<file path="config.mk">
export PLATFORM = asap7
export DESIGN_NAME = uart_rx
export DESIGN_NICKNAME = d
export VERILOG_FILES = /design/src/rtl/uart_rx.sv
export SDC_FILE = /design/constraint.sdc
export NUM_CORES = 1
export LEC_CHECK = 0
export BUFFER_PORTS_ARGS = -buffer_cell BUFx2_ASAP7_75t_R
export CAP_MARGIN = 40
export CORE_MARGIN = 2
export CORE_UTILIZATION = 59
export CORNER = BC
export DETAILED_ROUTE_END_ITERATION = 8
export HOLD_SLACK_MARGIN = 5.0
export PLACE_DENSITY = 0.81
export RECOVER_POWER = 100
export SYNTH_ARGS = -nofsm -noshare
export SYNTH_HDL_FRONTEND = slang
export SYNTH_SLANG_ARGS = --single-unit
</file>
<file path="constraint.sdc">
# times in ps, capacitances in fF
create_clock -name clk -period 235 [get_ports clk]
set_clock_uncertainty 10 [all_clocks]
set_input_delay 0 -clock clk [delete_from_list [all_inputs] [get_ports clk]]
set_output_delay 0 -clock clk [all_outputs]
set_load 0.5 [all_outputs]
</file>
<file path="src/rtl/uart_rx.sv">
// uart_rx: oversampling UART receiver with 2-flop input synchronizer, valid/ready output and error pulses.
module uart_rx #(
  parameter int DATA_LEN = 8,
  parameter int CLK_DIV  = 100
) (
  input  logic                clk,
  input  logic                rst_n,
  input  logic                rx_in,
  input  logic                rx_ready,
  output logic [DATA_LEN-1:0] rx_data,
  output logic                rx_valid,
  output logic                rx_busy,
  output logic                frame_err,
  output logic                overrun_err
);
  localparam int CW = $clog2(CLK_DIV);
  localparam int BW = DATA_LEN > 1 ? $clog2(DATA_LEN) : 1;
  localparam logic [CW-1:0] HALF = CW'(CLK_DIV / 2 - 1);
  localparam logic [CW-1:0] FULL = CW'(CLK_DIV - 1);
  localparam logic [BW-1:0] LAST = BW'(DATA_LEN - 1);
  typedef enum logic [1:0] {IDLE, START, DATA, STOP} state_t;
  state_t              state_q, state_d;
  logic [1:0]          sync_q, sync_d;
  logic [CW-1:0]       clk_cnt_q, clk_cnt_d;
  logic [BW-1:0]       bit_cnt_q, bit_cnt_d;
  logic [DATA_LEN-1:0] shift_q, shift_d, rx_data_q, rx_data_d;
  logic                rx_valid_q, rx_valid_d, frame_err_q, frame_err_d, overrun_err_q, overrun_err_d;
  logic                rx_s;
  assign rx_s        = sync_q[1];
  assign sync_d      = {sync_q[0], rx_in};
  assign rx_data     = rx_data_q;
  assign rx_valid    = rx_valid_q;
  assign rx_busy     = state_q != IDLE;
  assign frame_err   = frame_err_q;
  assign overrun_err = overrun_err_q;
  always_comb begin
    state_d       = state_q;
    clk_cnt_d     = clk_cnt_q + 1'b1;
    bit_cnt_d     = bit_cnt_q;
    shift_d       = shift_q;
    rx_data_d     = rx_data_q;
    rx_valid_d    = rx_valid_q && !rx_ready;
    frame_err_d   = 1'b0;
    overrun_err_d = 1'b0;
    case (state_q)
      IDLE: if (!rx_s) begin
        state_d   = START;
        clk_cnt_d = '0;
      end
      // Re-checking the line at mid start bit rejects short glitches.
      START: if (clk_cnt_q == HALF) begin
        state_d   = rx_s ? IDLE : DATA;
        clk_cnt_d = '0;
      end
      DATA: if (clk_cnt_q == FULL) begin
        shift_d[bit_cnt_q] = rx_s;
        clk_cnt_d          = '0;
        state_d            = bit_cnt_q == LAST ? STOP : DATA;
        bit_cnt_d          = bit_cnt_q == LAST ? '0 : bit_cnt_q + 1'b1;
      end
      STOP: if (clk_cnt_q == FULL) begin
        state_d   = IDLE;
        clk_cnt_d = '0;
        if (!rx_s) frame_err_d = 1'b1;
        else if (rx_valid_q && !rx_ready) overrun_err_d = 1'b1;
        else begin
          rx_data_d  = shift_q;
          rx_valid_d = 1'b1;
        end
      end
      default: state_d = IDLE;
    endcase
  end
  always_ff @(posedge clk or negedge rst_n) begin
    if (!rst_n) begin
      state_q       <= IDLE;
      sync_q        <= 2'b11;
      clk_cnt_q     <= '0;
      bit_cnt_q     <= '0;
      shift_q       <= '0;
      rx_data_q     <= '0;
      rx_valid_q    <= 1'b0;
      frame_err_q   <= 1'b0;
      overrun_err_q <= 1'b0;
    end else begin
      state_q       <= state_d;
      sync_q        <= sync_d;
      clk_cnt_q     <= clk_cnt_d;
      bit_cnt_q     <= bit_cnt_d;
      shift_q       <= shift_d;
      rx_data_q     <= rx_data_d;
      rx_valid_q    <= rx_valid_d;
      frame_err_q   <= frame_err_d;
      overrun_err_q <= overrun_err_d;
    end
  end
endmodule

</file>
==> flow_summary.json, run 1 <==
{
  "power_density_nw_per_um2": 10800,
  "postLayoutCoreUtil_pct": 76.1,
  "grt_pass1_vias": 1546,
  "synth_cell_type_count": 30,
  "period_needed_ps": 225,
  "whs_ps": 8.12,
  "hold_class": "in -> reg",
  "yosys_warnings": 1,
  "max_cap_viol_count": 0,
  "layoutNonFillerInstCount": 281,
  "dr_total_vias": 1688,
  "die_x_um": 10.5,
  "io_buffer_count": 15,
  "fin_setup_tns_ps": 0,
  "hold_viol_final": 0,
  "yosysTopAreaCellShare_pct": 50.9,
  "placementRows": 23,
  "path_cells": "OR4x1 -> OR5x1 -> OR3x1 -> OA21x2 -> AOI21x1",
  "critical_path.max_fanout": 7,
  "drt-pass1-iter-count": 3,
  "dieArea_sq_um": 109,
  "critical_path_arrival_ps": 240,
  "leakagePower_nw": 16.3,
  "cp-end-kind": "flop",
  "drt-vias-per-instance": 6.01,
  "period_share_pct": 95.6,
  "setup_viol": 0,
  "wl_m4_um": 42,
  "cts_resized": 0,
  "grt_max_degree": 34,
  "overflow": 0,
  "cts_tree": "built",
  "coreArea_sq_um": 39.6,
  "grt_pass1_wl_um": 704,
  "die_h_um": 10.5,
  "yosysSeqAreaShare_pct": 50.9,
  "setup_slack_ps": 10.4,
  "crit_slowest_cell": "DFFASRHQNx1",
  "worst_pin_slew_ps": 107,
  "clock_latency_ps": 39,
  "r2r_slack_ps": 10,
  "max-vdd-ir-drop_uv": 5110,
  "ys_seq_elements": 33,
  "final_max_slew_viol_count": 0,
  "syn_area_sq_um": 24.6,
  "rsz0062_at_grt": "false",
  "post-place-ws_ps": 21.2,
  "drive_gt1_share_pct": 34.5,
  "synthCells": 166,
  "fin_nets": 238,
  "dp_cells": 259,
  "drt-initial-drc-count": 29,
  "dp_hpwl_um": 307,
  "required_ps": 250,
  "slew-limit-headroom_pct": 66.5,
  "max_freq_mhz": 4450,
  "place_congestion": 0.526,
  "synth_area_per_cell_sq_um": 0.148,
  "status": "complete, no violations",
  "drt-m2-wl_um": 169,
  "drc_errors": 0,
  "cts.htree.levels": 2,
  "netlist_top_cells_area": "DFFASRHQNx1, OA21x2, NAND2x1",
  "cp-start-kind": "flop",
  "clk_pin_slew_ps": 24,
  "clockBufferDepth": 2,
  "track_usage_pct": 4.88,
  "postCtsSetupBuffers": 0,
  "wl_um": 429,
  "dr_wl_m3_um": 206,
  "clock_sinks": 33,
  "cts_buffers": 5,
  "total_power_mw": 0.324,
  "synthToLayoutAreaGrowth_pct": 22.5,
  "ios": 16,
  "max_stage_delay_ps": 60,
  "num_antenna_cells": 0,
  "post-route-cell-area_sq_um": 30.1,
  "worstSetupPathType": "reg -> reg",
  "drt-wirelength-per-cell_um": 1.53,
  "clockRootBuffer": "BUFx2",
  "dpl-instance-area_sq_um": 28.3,
  "yosysTopAreaCell": "DFFASRHQNx1",
  "drtAntennaViolNets": 0,
  "floorplan.initialDensity_pct": 62.2
}
[power breakdown]
part           switching (mW)  internal, mW
Sequential           0.000299         0.139
Clock                  0.0712        0.0953
Combinational          0.0127       0.00501
[cell families after synthesis]
logic type                count (synthesis)  synth area share (%)
and+or+nand+nor                          66                  25.5
DFF                                      33                  50.9
buffers and inverters                    33                  7.94
AOI/OAI and AO/OA                        30                  13.6
xor gates and xnor gates                  3                  1.96
other                                     1                 0.178
[metal layers]
layer	part of all wire, %	vias up	track usage [%]
M1	-	649	-
M2	39	933	10.9
M3	48	93	9.28
M4	9.8	13	2.30
M5	2.1	0	1.35
M6	0	0	0
M7	0	-	0
[final timing paths]
kind	startpoint	to	depth (start not counted)
setup / recovery	state_q[1]	bit_cnt_q[2]	5
hold / removal	rx_in	sync_q[0]	6
setup reg to reg	state_q[1]	bit_cnt_q[2]	5
hold reg to reg	sync_q[0]	sync_q[1]	1
max in group asynchronous	rst_n	sync_q[0]	5
min in group asynchronous	rst_n	shift_q[7]	5
[flip-flops by register name, indices dropped and copies added, names as in the netlist]
register,count
bit_cnt_q,3
rx_valid,1
frame_err,1
clk_cnt_q,7
sync_q,2
state_q,2
shift_q,8
overrun_err,1
rx_data,8
[layout make-up]
cell class | count | area [sq um]
timing repair buffer | 37 | 2.73
tap | 46 | 1.34
inverter | 25 | 1.09
fill | 191 | 9.45
multi-input combinational | 99 | 10.1
tie | 33 | 1.44
clock buffer | 8 | 0.948
sequential | 33 | 12.5
[critical path, delay by kind of cell, from the launching register on]
kind	cells	cell delay (ps)
compound gates	2	34
flops	1	60
simple gates	3	107
[what timing repair did]
action / in CTS / in global routing
endpoints found under the setup margin: 0 / 0
hold endpoints to repair: 44 / 0
hold buffers: 14 / 0
[cells in the final DEF, fill, tap and decap left out, types with 3 or more instances in the layout]
master       count
OR5x1            3
AND3x1           4
OR2x2            5
INVx1           25
AND5x1           5
NOR2x1          12
NAND2x1         18
TIEHIx1         33
BUFx2           40
DFFASRHQNx1     33
AOI21x1          5
OR3x1            8
AND2x2           3
OA21x2          19
[synth_stat cells]
| cell | count |
|---|---|
| DFFASRHQNx1 | 33 |
| INVx1 | 25 |
| OA21x2 | 19 |
| NAND2x1 | 18 |
| NOR2x1 | 12 |
| OR3x1 | 6 |
| AND5x1 | 5 |
| AOI21x1 | 5 |
| OR2x2 | 5 |
| AND3x1 | 4 |
| AND2x2 | 3 |
| BUFx2 | 3 |
| BUFx6f | 3 |
| OR5x1 | 3 |
| AND4x1 | 2 |
| AND4x2 | 2 |
| OAI21x1 | 2 |
| OR3x2 | 2 |
| OR4x1 | 2 |
| XNOR2x2 | 2 |
| AO21x1 | 1 |
| AO31x2 | 1 |
| BUFx3 | 1 |
| BUFx4f | 1 |
| NOR3x1 | 1 |
| OA211x2 | 1 |
| OA22x2 | 1 |
| OR3x4 | 1 |
| TIEHIx1 | 1 |
| XOR2x2 | 1 |
(Power assumes the default switching activity.)
==> inputs of run 2 (changes only) <==
PLACE_DENSITY = default   (was 0.81)
PLACE_DENSITY_LB_ADDON = 0.15   (was default)
==> run 2 against run 1 <==
  * Critical path depth unchanged
  * Power decreased by 12%
  * Utilization decreased by 0.37 points
  * Register-to-register slack improved by 4 ps
  * Wire length decreased by 2.8%
  * First-iteration DRC count increased by 59%
  * Via count decreased by 1.9%
  * Non-clock buffer count increased by 1
  * Highest routed layer unchanged
  * Sequential share of layout area increased by 0.20 points
  * Count of clock-buffer cells in the layout decreased by 1
  * Critical endpoint unchanged
  * Global-route usage about the same
==> flow_summary.json, run 2 (synthesis gave the netlist of run 1 again) <==
{
  "status": "complete, no violations",
  "leakagePower_nw": 16.2,
  "die_h_um": 10.5,
  "final_max_slew_viol_count": 0,
  "synthToLayoutAreaGrowth_pct": 21.9,
  "drt-pass1-iter-count": 3,
  "grt_pass1_wl_um": 705,
  "dieArea_sq_um": 109,
  "track_usage_pct": 4.89,
  "required_ps": 249,
  "worstSetupPathType": "reg -> reg",
  "slew-limit-headroom_pct": 66.6,
  "power_density_nw_per_um2": 9460,
  "setup_viol": 0,
  "cts_resized": 0,
  "hold_class": "in -> reg",
  "clock_sinks": 33,
  "worst_pin_slew_ps": 107,
  "cts_buffers": 5,
  "cp-start-kind": "flop",
  "cts.htree.levels": 2,
  "drive_gt1_share_pct": 34.7,
  "die_x_um": 10.5,
  "seq_area_sq_um": 12.5,
  "max_freq_mhz": 4530,
  "clock_latency_ps": 38,
  "num_antenna_cells": 0,
  "multiInputGateArea_sq_um": 10.1,
  "clk_pin_slew_ps": 23,
  "wl_um": 417,
  "floorplan.initialDensity_pct": 62.2,
  "ios": 16,
  "clockBufferDepth": 2,
  "coreArea_sq_um": 39.6,
  "grt_max_degree": 34,
  "period_share_pct": 93.9,
  "hold_viol_final": 0,
  "max_cap_viol_count": 0,
  "period_needed_ps": 221,
  "fin_nets": 239,
  "io_buffer_count": 15,
  "critical_path.max_fanout": 7,
  "critical_path_arrival_ps": 235,
  "drtAntennaViolNets": 0,
  "dr_total_vias": 1656,
  "cts_tree": "built",
  "rsz0062_at_grt": "false",
  "whs_ps": 9.86,
  "drt-wirelength-per-cell_um": 1.48,
  "drt-vias-per-instance": 5.87,
  "fillerInstances": 207,
  "final_common_cell": "BUFx2",
  "place_congestion": 0.517,
  "grt_pass1_vias": 1581,
  "layout_common_cells": "BUFx2, DFFASRHQNx1, TIEHIx1",
  "drc_errors": 0,
  "clockRootBuffer": "BUFx2",
  "overflow": 0,
  "dp_hpwl_um": 308,
  "fin_setup_tns_ps": 0,
  "max-vdd-ir-drop_uv": 4220,
  "drt-initial-drc-count": 46,
  "placementRows": 23,
  "cp-end-kind": "flop"
}
-- run 2: cell count changes in the layout (fill, tap and decap cells not counted) --
cell    previous run  this run
BUFx12             1         0
BUFx2             40        39
BUFx3              2         5
BUFx8              2         1
INVx3              0         1
-- run 2: per-layer routing --
metal  GRT usage, %  wire [um]  up-vias
M1                -          -      651
M7                0          0        -
M3             9.81        213       74
M2             10.4        159      918
M5             1.80         13        0
M6                0          0        0
M4             1.79         31       13
-- run 2: area by class of cell --
class / instances / area share [%]
flip-flops and latches: 33 / 41.7
well taps: 46 / 4.47
tie cells: 33 / 4.82
inverters: 25 / 3.65
clock inverters: 1 / 0.243
clock buffers: 7 / 2.04
multi-input cells: 99 / 33.6
repair buffers: 38 / 9.48
-- run 2: power breakdown --
group | switching (mW) | internal (mW) | leakage, nW
Combinational | 0.0125 | 0.00500 | 12.1
Sequential | 0.000268 | 0.139 | 3.66
Clock | 0.0710 | 0.0553 | 0.462
Total | 0.0837 | 0.200 | 16.2
-- run 2: per-stage QoR --
stage	cells	instance area, sq um	util (%)	worst slack (ps)	power, mW
after global placement	260	28.4	71.7	27.5	0.157
after floorplan	198	26.0	-	15.8	0.151
after detailed placement	260	28.4	71.7	25.1	0.157
final	282	30.0	75.8	14.4	0.283
after global routing	282	30.0	75.8	11.5	0.293
after CTS	282	30.1	76.0	20.5	0.284
-- run 2: final timing paths --
| kind | start | end | slack, ps | cells after the start |
|---|---|---|---|---|
| max in group asynchronous | rst_n | sync_q[0] | 153 | 5 |
| min in group asynchronous | rst_n | rx_data[1] | 13 | 5 |
| setup / recovery | state_q[1] | bit_cnt_q[2] | 14 | 5 |
| hold reg to reg | sync_q[0] | sync_q[1] | 18 | 1 |
| hold / removal | rx_in | sync_q[0] | 10 | 6 |
| setup reg to reg | state_q[1] | bit_cnt_q[2] | 14 | 5 |
-- run 2: repair_timing --
item	CTS	global route
hold buffers	14	0
hold endpoints to repair	43	0
setup buffers	0	0
-- run 2: worst max-delay path, cell delays in order (launching register included) --
cell and delay, ps:
DFFASRHQNx1 58, OR4x1 30, OR5x1 38, OR3x1 37, OA21x2 25, AOI21x1 9
==> inputs of run 3 (changes only) <==
BUFFER_PORTS_ARGS = default   (was -buffer_cell BUFx2_ASAP7_75t_R)
CORE_UTILIZATION = 62   (was 59)
DONT_BUFFER_PORTS = 1   (was default)
==> run 3 against run 2 <==
  * First-iteration DRC count increased by 46%
  * Wire length increased by 1.4%
  * Utilization increased by 3.5 points
  * Combinational power about the same
  * Largest power group is now the clock network
  * Fmax decreased by 3.0%
  * Die area decreased by 3.0%
  * Highest routed layer unchanged
  * Largest cell class unchanged
==> flow_summary.json, run 3 (synthesis gave the netlist of run 1 again) <==
{
  "status": "complete, no violations",
  "postCtsSetupBuffers": 0,
  "drtAntennaViolNets": 0,
  "wl_um": 423,
  "r2r_slack_ps": 8,
  "critical_path_arrival_ps": 242,
  "p_int_mw": 0.235,
  "grt_max_degree": 34,
  "worstSetupPathType": "reg -> reg",
  "overflow": 0,
  "synthToLayoutAreaGrowth_pct": 18.9,
  "layoutNonFillerInstCount": 268,
  "placementRows": 22,
  "period_needed_ps": 227,
  "cts_buffers": 5,
  "cts.htree.levels": 2,
  "slew-limit-headroom_pct": 67.8,
  "rr_startpoint": "state_q[1]",
  "fillerInstances": 160,
  "num_antenna_cells": 0,
  "p_clk_share_pct": 50.6,
  "power_density_nw_per_um2": 10900,
  "leakagePower_nw": 15.3,
  "multiInputGateArea_sq_um": 10.1,
  "postLayoutCoreUtil_pct": 79.2,
  "dpl-instance-area_sq_um": 27.2,
  "drt-vias-per-instance": 6.28,
  "crit_slowest_cell": "DFFASRHQNx1",
  "grt_pass1_vias": 1511,
  "critical_path.max_fanout": 7,
  "seq_area_sq_um": 12.5,
  "fin_nets": 227,
  "hold_viol_final": 0,
  "layout_common_cells": "DFFASRHQNx1, TIEHIx1, BUFx2",
  "die_h_um": 10.3,
  "path_cells": "OR4x1 -> OR5x1 -> BUFx3 -> OR5x1 -> BUFx2 -> INVx1",
  "critPathMostFrequentCell": "OR5x1",
  "r2r_cells": 6,
  "clockRootBuffer": "BUFx2",
  "cts_tree": "built",
  "floorplan.initialDensity_pct": 66.7,
  "drt-wirelength-per-cell_um": 1.58,
  "drive_gt1_share_pct": 31.3,
  "clk_pin_slew_ps": 22,
  "crit_start": "state_q[1]",
  "rsz0062_at_grt": "false",
  "ios": 16,
  "max_freq_mhz": 4400,
  "power_frac_comb_pct": 5.5,
  "post-route-cell-area_sq_um": 29.2,
  "clockBufferDepth": 2,
  "cp-start-kind": "flop",
  "drc_errors": 0,
  "r2r_end": "overrun_err",
  "grt_pass1_wl_um": 706,
  "period_share_pct": 96.8,
  "netSwitchingFraction_pct": 25.9,
  "dp_cells": 243,
  "drt-initial-drc-count": 67,
  "p_seq_share_pct": 44.0,
  "coreArea_sq_um": 36.9,
  "max_cap_viol_count": 0,
  "clock_sinks": 33,
  "drt-pass1-iter-count": 4,
  "track_usage_pct": 4.96,
  "max-vdd-ir-drop_uv": 3920,
  "io_buffer_count": 0,
  "required_ps": 249,
  "die_x_um": 10.3,
  "hold_class": "in -> async",
  "total_power_mw": 0.318,
  "place_congestion": 0.524,
  "fin_setup_tns_ps": 0,
  "final_max_slew_viol_count": 0,
  "p_sw_mw": 0.0824,
  "max_stage_delay_ps": 59,
  "setup_viol": 0,
  "dr_total_vias": 1683,
  "clock_latency_ps": 37,
  "dp_hpwl_um": 297,
  "cp-end-kind": "flop",
  "worst_pin_slew_ps": 103,
  "dieArea_sq_um": 106
}
==> run 3: changes by cell type in the layout (fill, tap and decap cells not counted), sizes merged <==
| cell | change |
|---|---|
| BUF | -11 |
| INV | -1 |
==> run 3: how the worst max path moves through the flow <==
stage	slack, ps	to
floorplan	16	bit_cnt_q[2]
global placement	28	bit_cnt_q[2]
detailed placement	25	bit_cnt_q[2]
CTS	8	overrun_err
global route	3	overrun_err
finish	8	overrun_err
==> run 3: per-stage QoR <==
step,worst slack [ps],hold slack [ps]
floorplan,15.8,-35.8
global placement,28.1,-26.0
detailed placement,24.8,-25.9
CTS,8.29,5.50
global route,3.16,6.43
finish,7.57,4.82
==> run 3: routing by layer <==
layer | track usage [%] | wire length, um | vias to the layer above
M1 | - | - | 627
M3 | 9.17 | 206 | 113
M4 | 1.97 | 44 | 11
M2 | 11.9 | 164 | 932
M6 | 0 | 0 | 0
M7 | 0 | 0 | -
M5 | 1.15 | 7 | 0
==> run 3: power by group through the flow <==
stage          combinational (mW)  sequential (mW)  clock, mW
6_report                   0.0174            0.140      0.161
4_1_cts                    0.0171            0.140      0.162
3_5_place_dp              0.00735            0.144          0
2_1_floorplan             0.00669            0.145          0
3_3_place_gp              0.00733            0.144          0
5_1_grt                    0.0185            0.140      0.170
==> run 3: timing repair <==
item                      CTS  global route
resized for setup           0             0
hold endpoints to repair   44             0
hold buffers               17             0
==> run 3: critical path: cells and delay by family, from the launching register on <==
kind	cells	cell delay, ps
AND/OR/NAND/NOR	3	103
buffers and inverters	3	42
flip-flops	1	59
==> run 3: cell type report <==
class / count / share of cell area, %
clock buffers: 8 / 3.09
well taps: 44 / 4.39
repair buffers: 26 / 6.63
inverters: 25 / 3.74
tie cells: 33 / 4.94
flip-flops and latches: 33 / 42.8
multi-input cells: 99 / 34.4
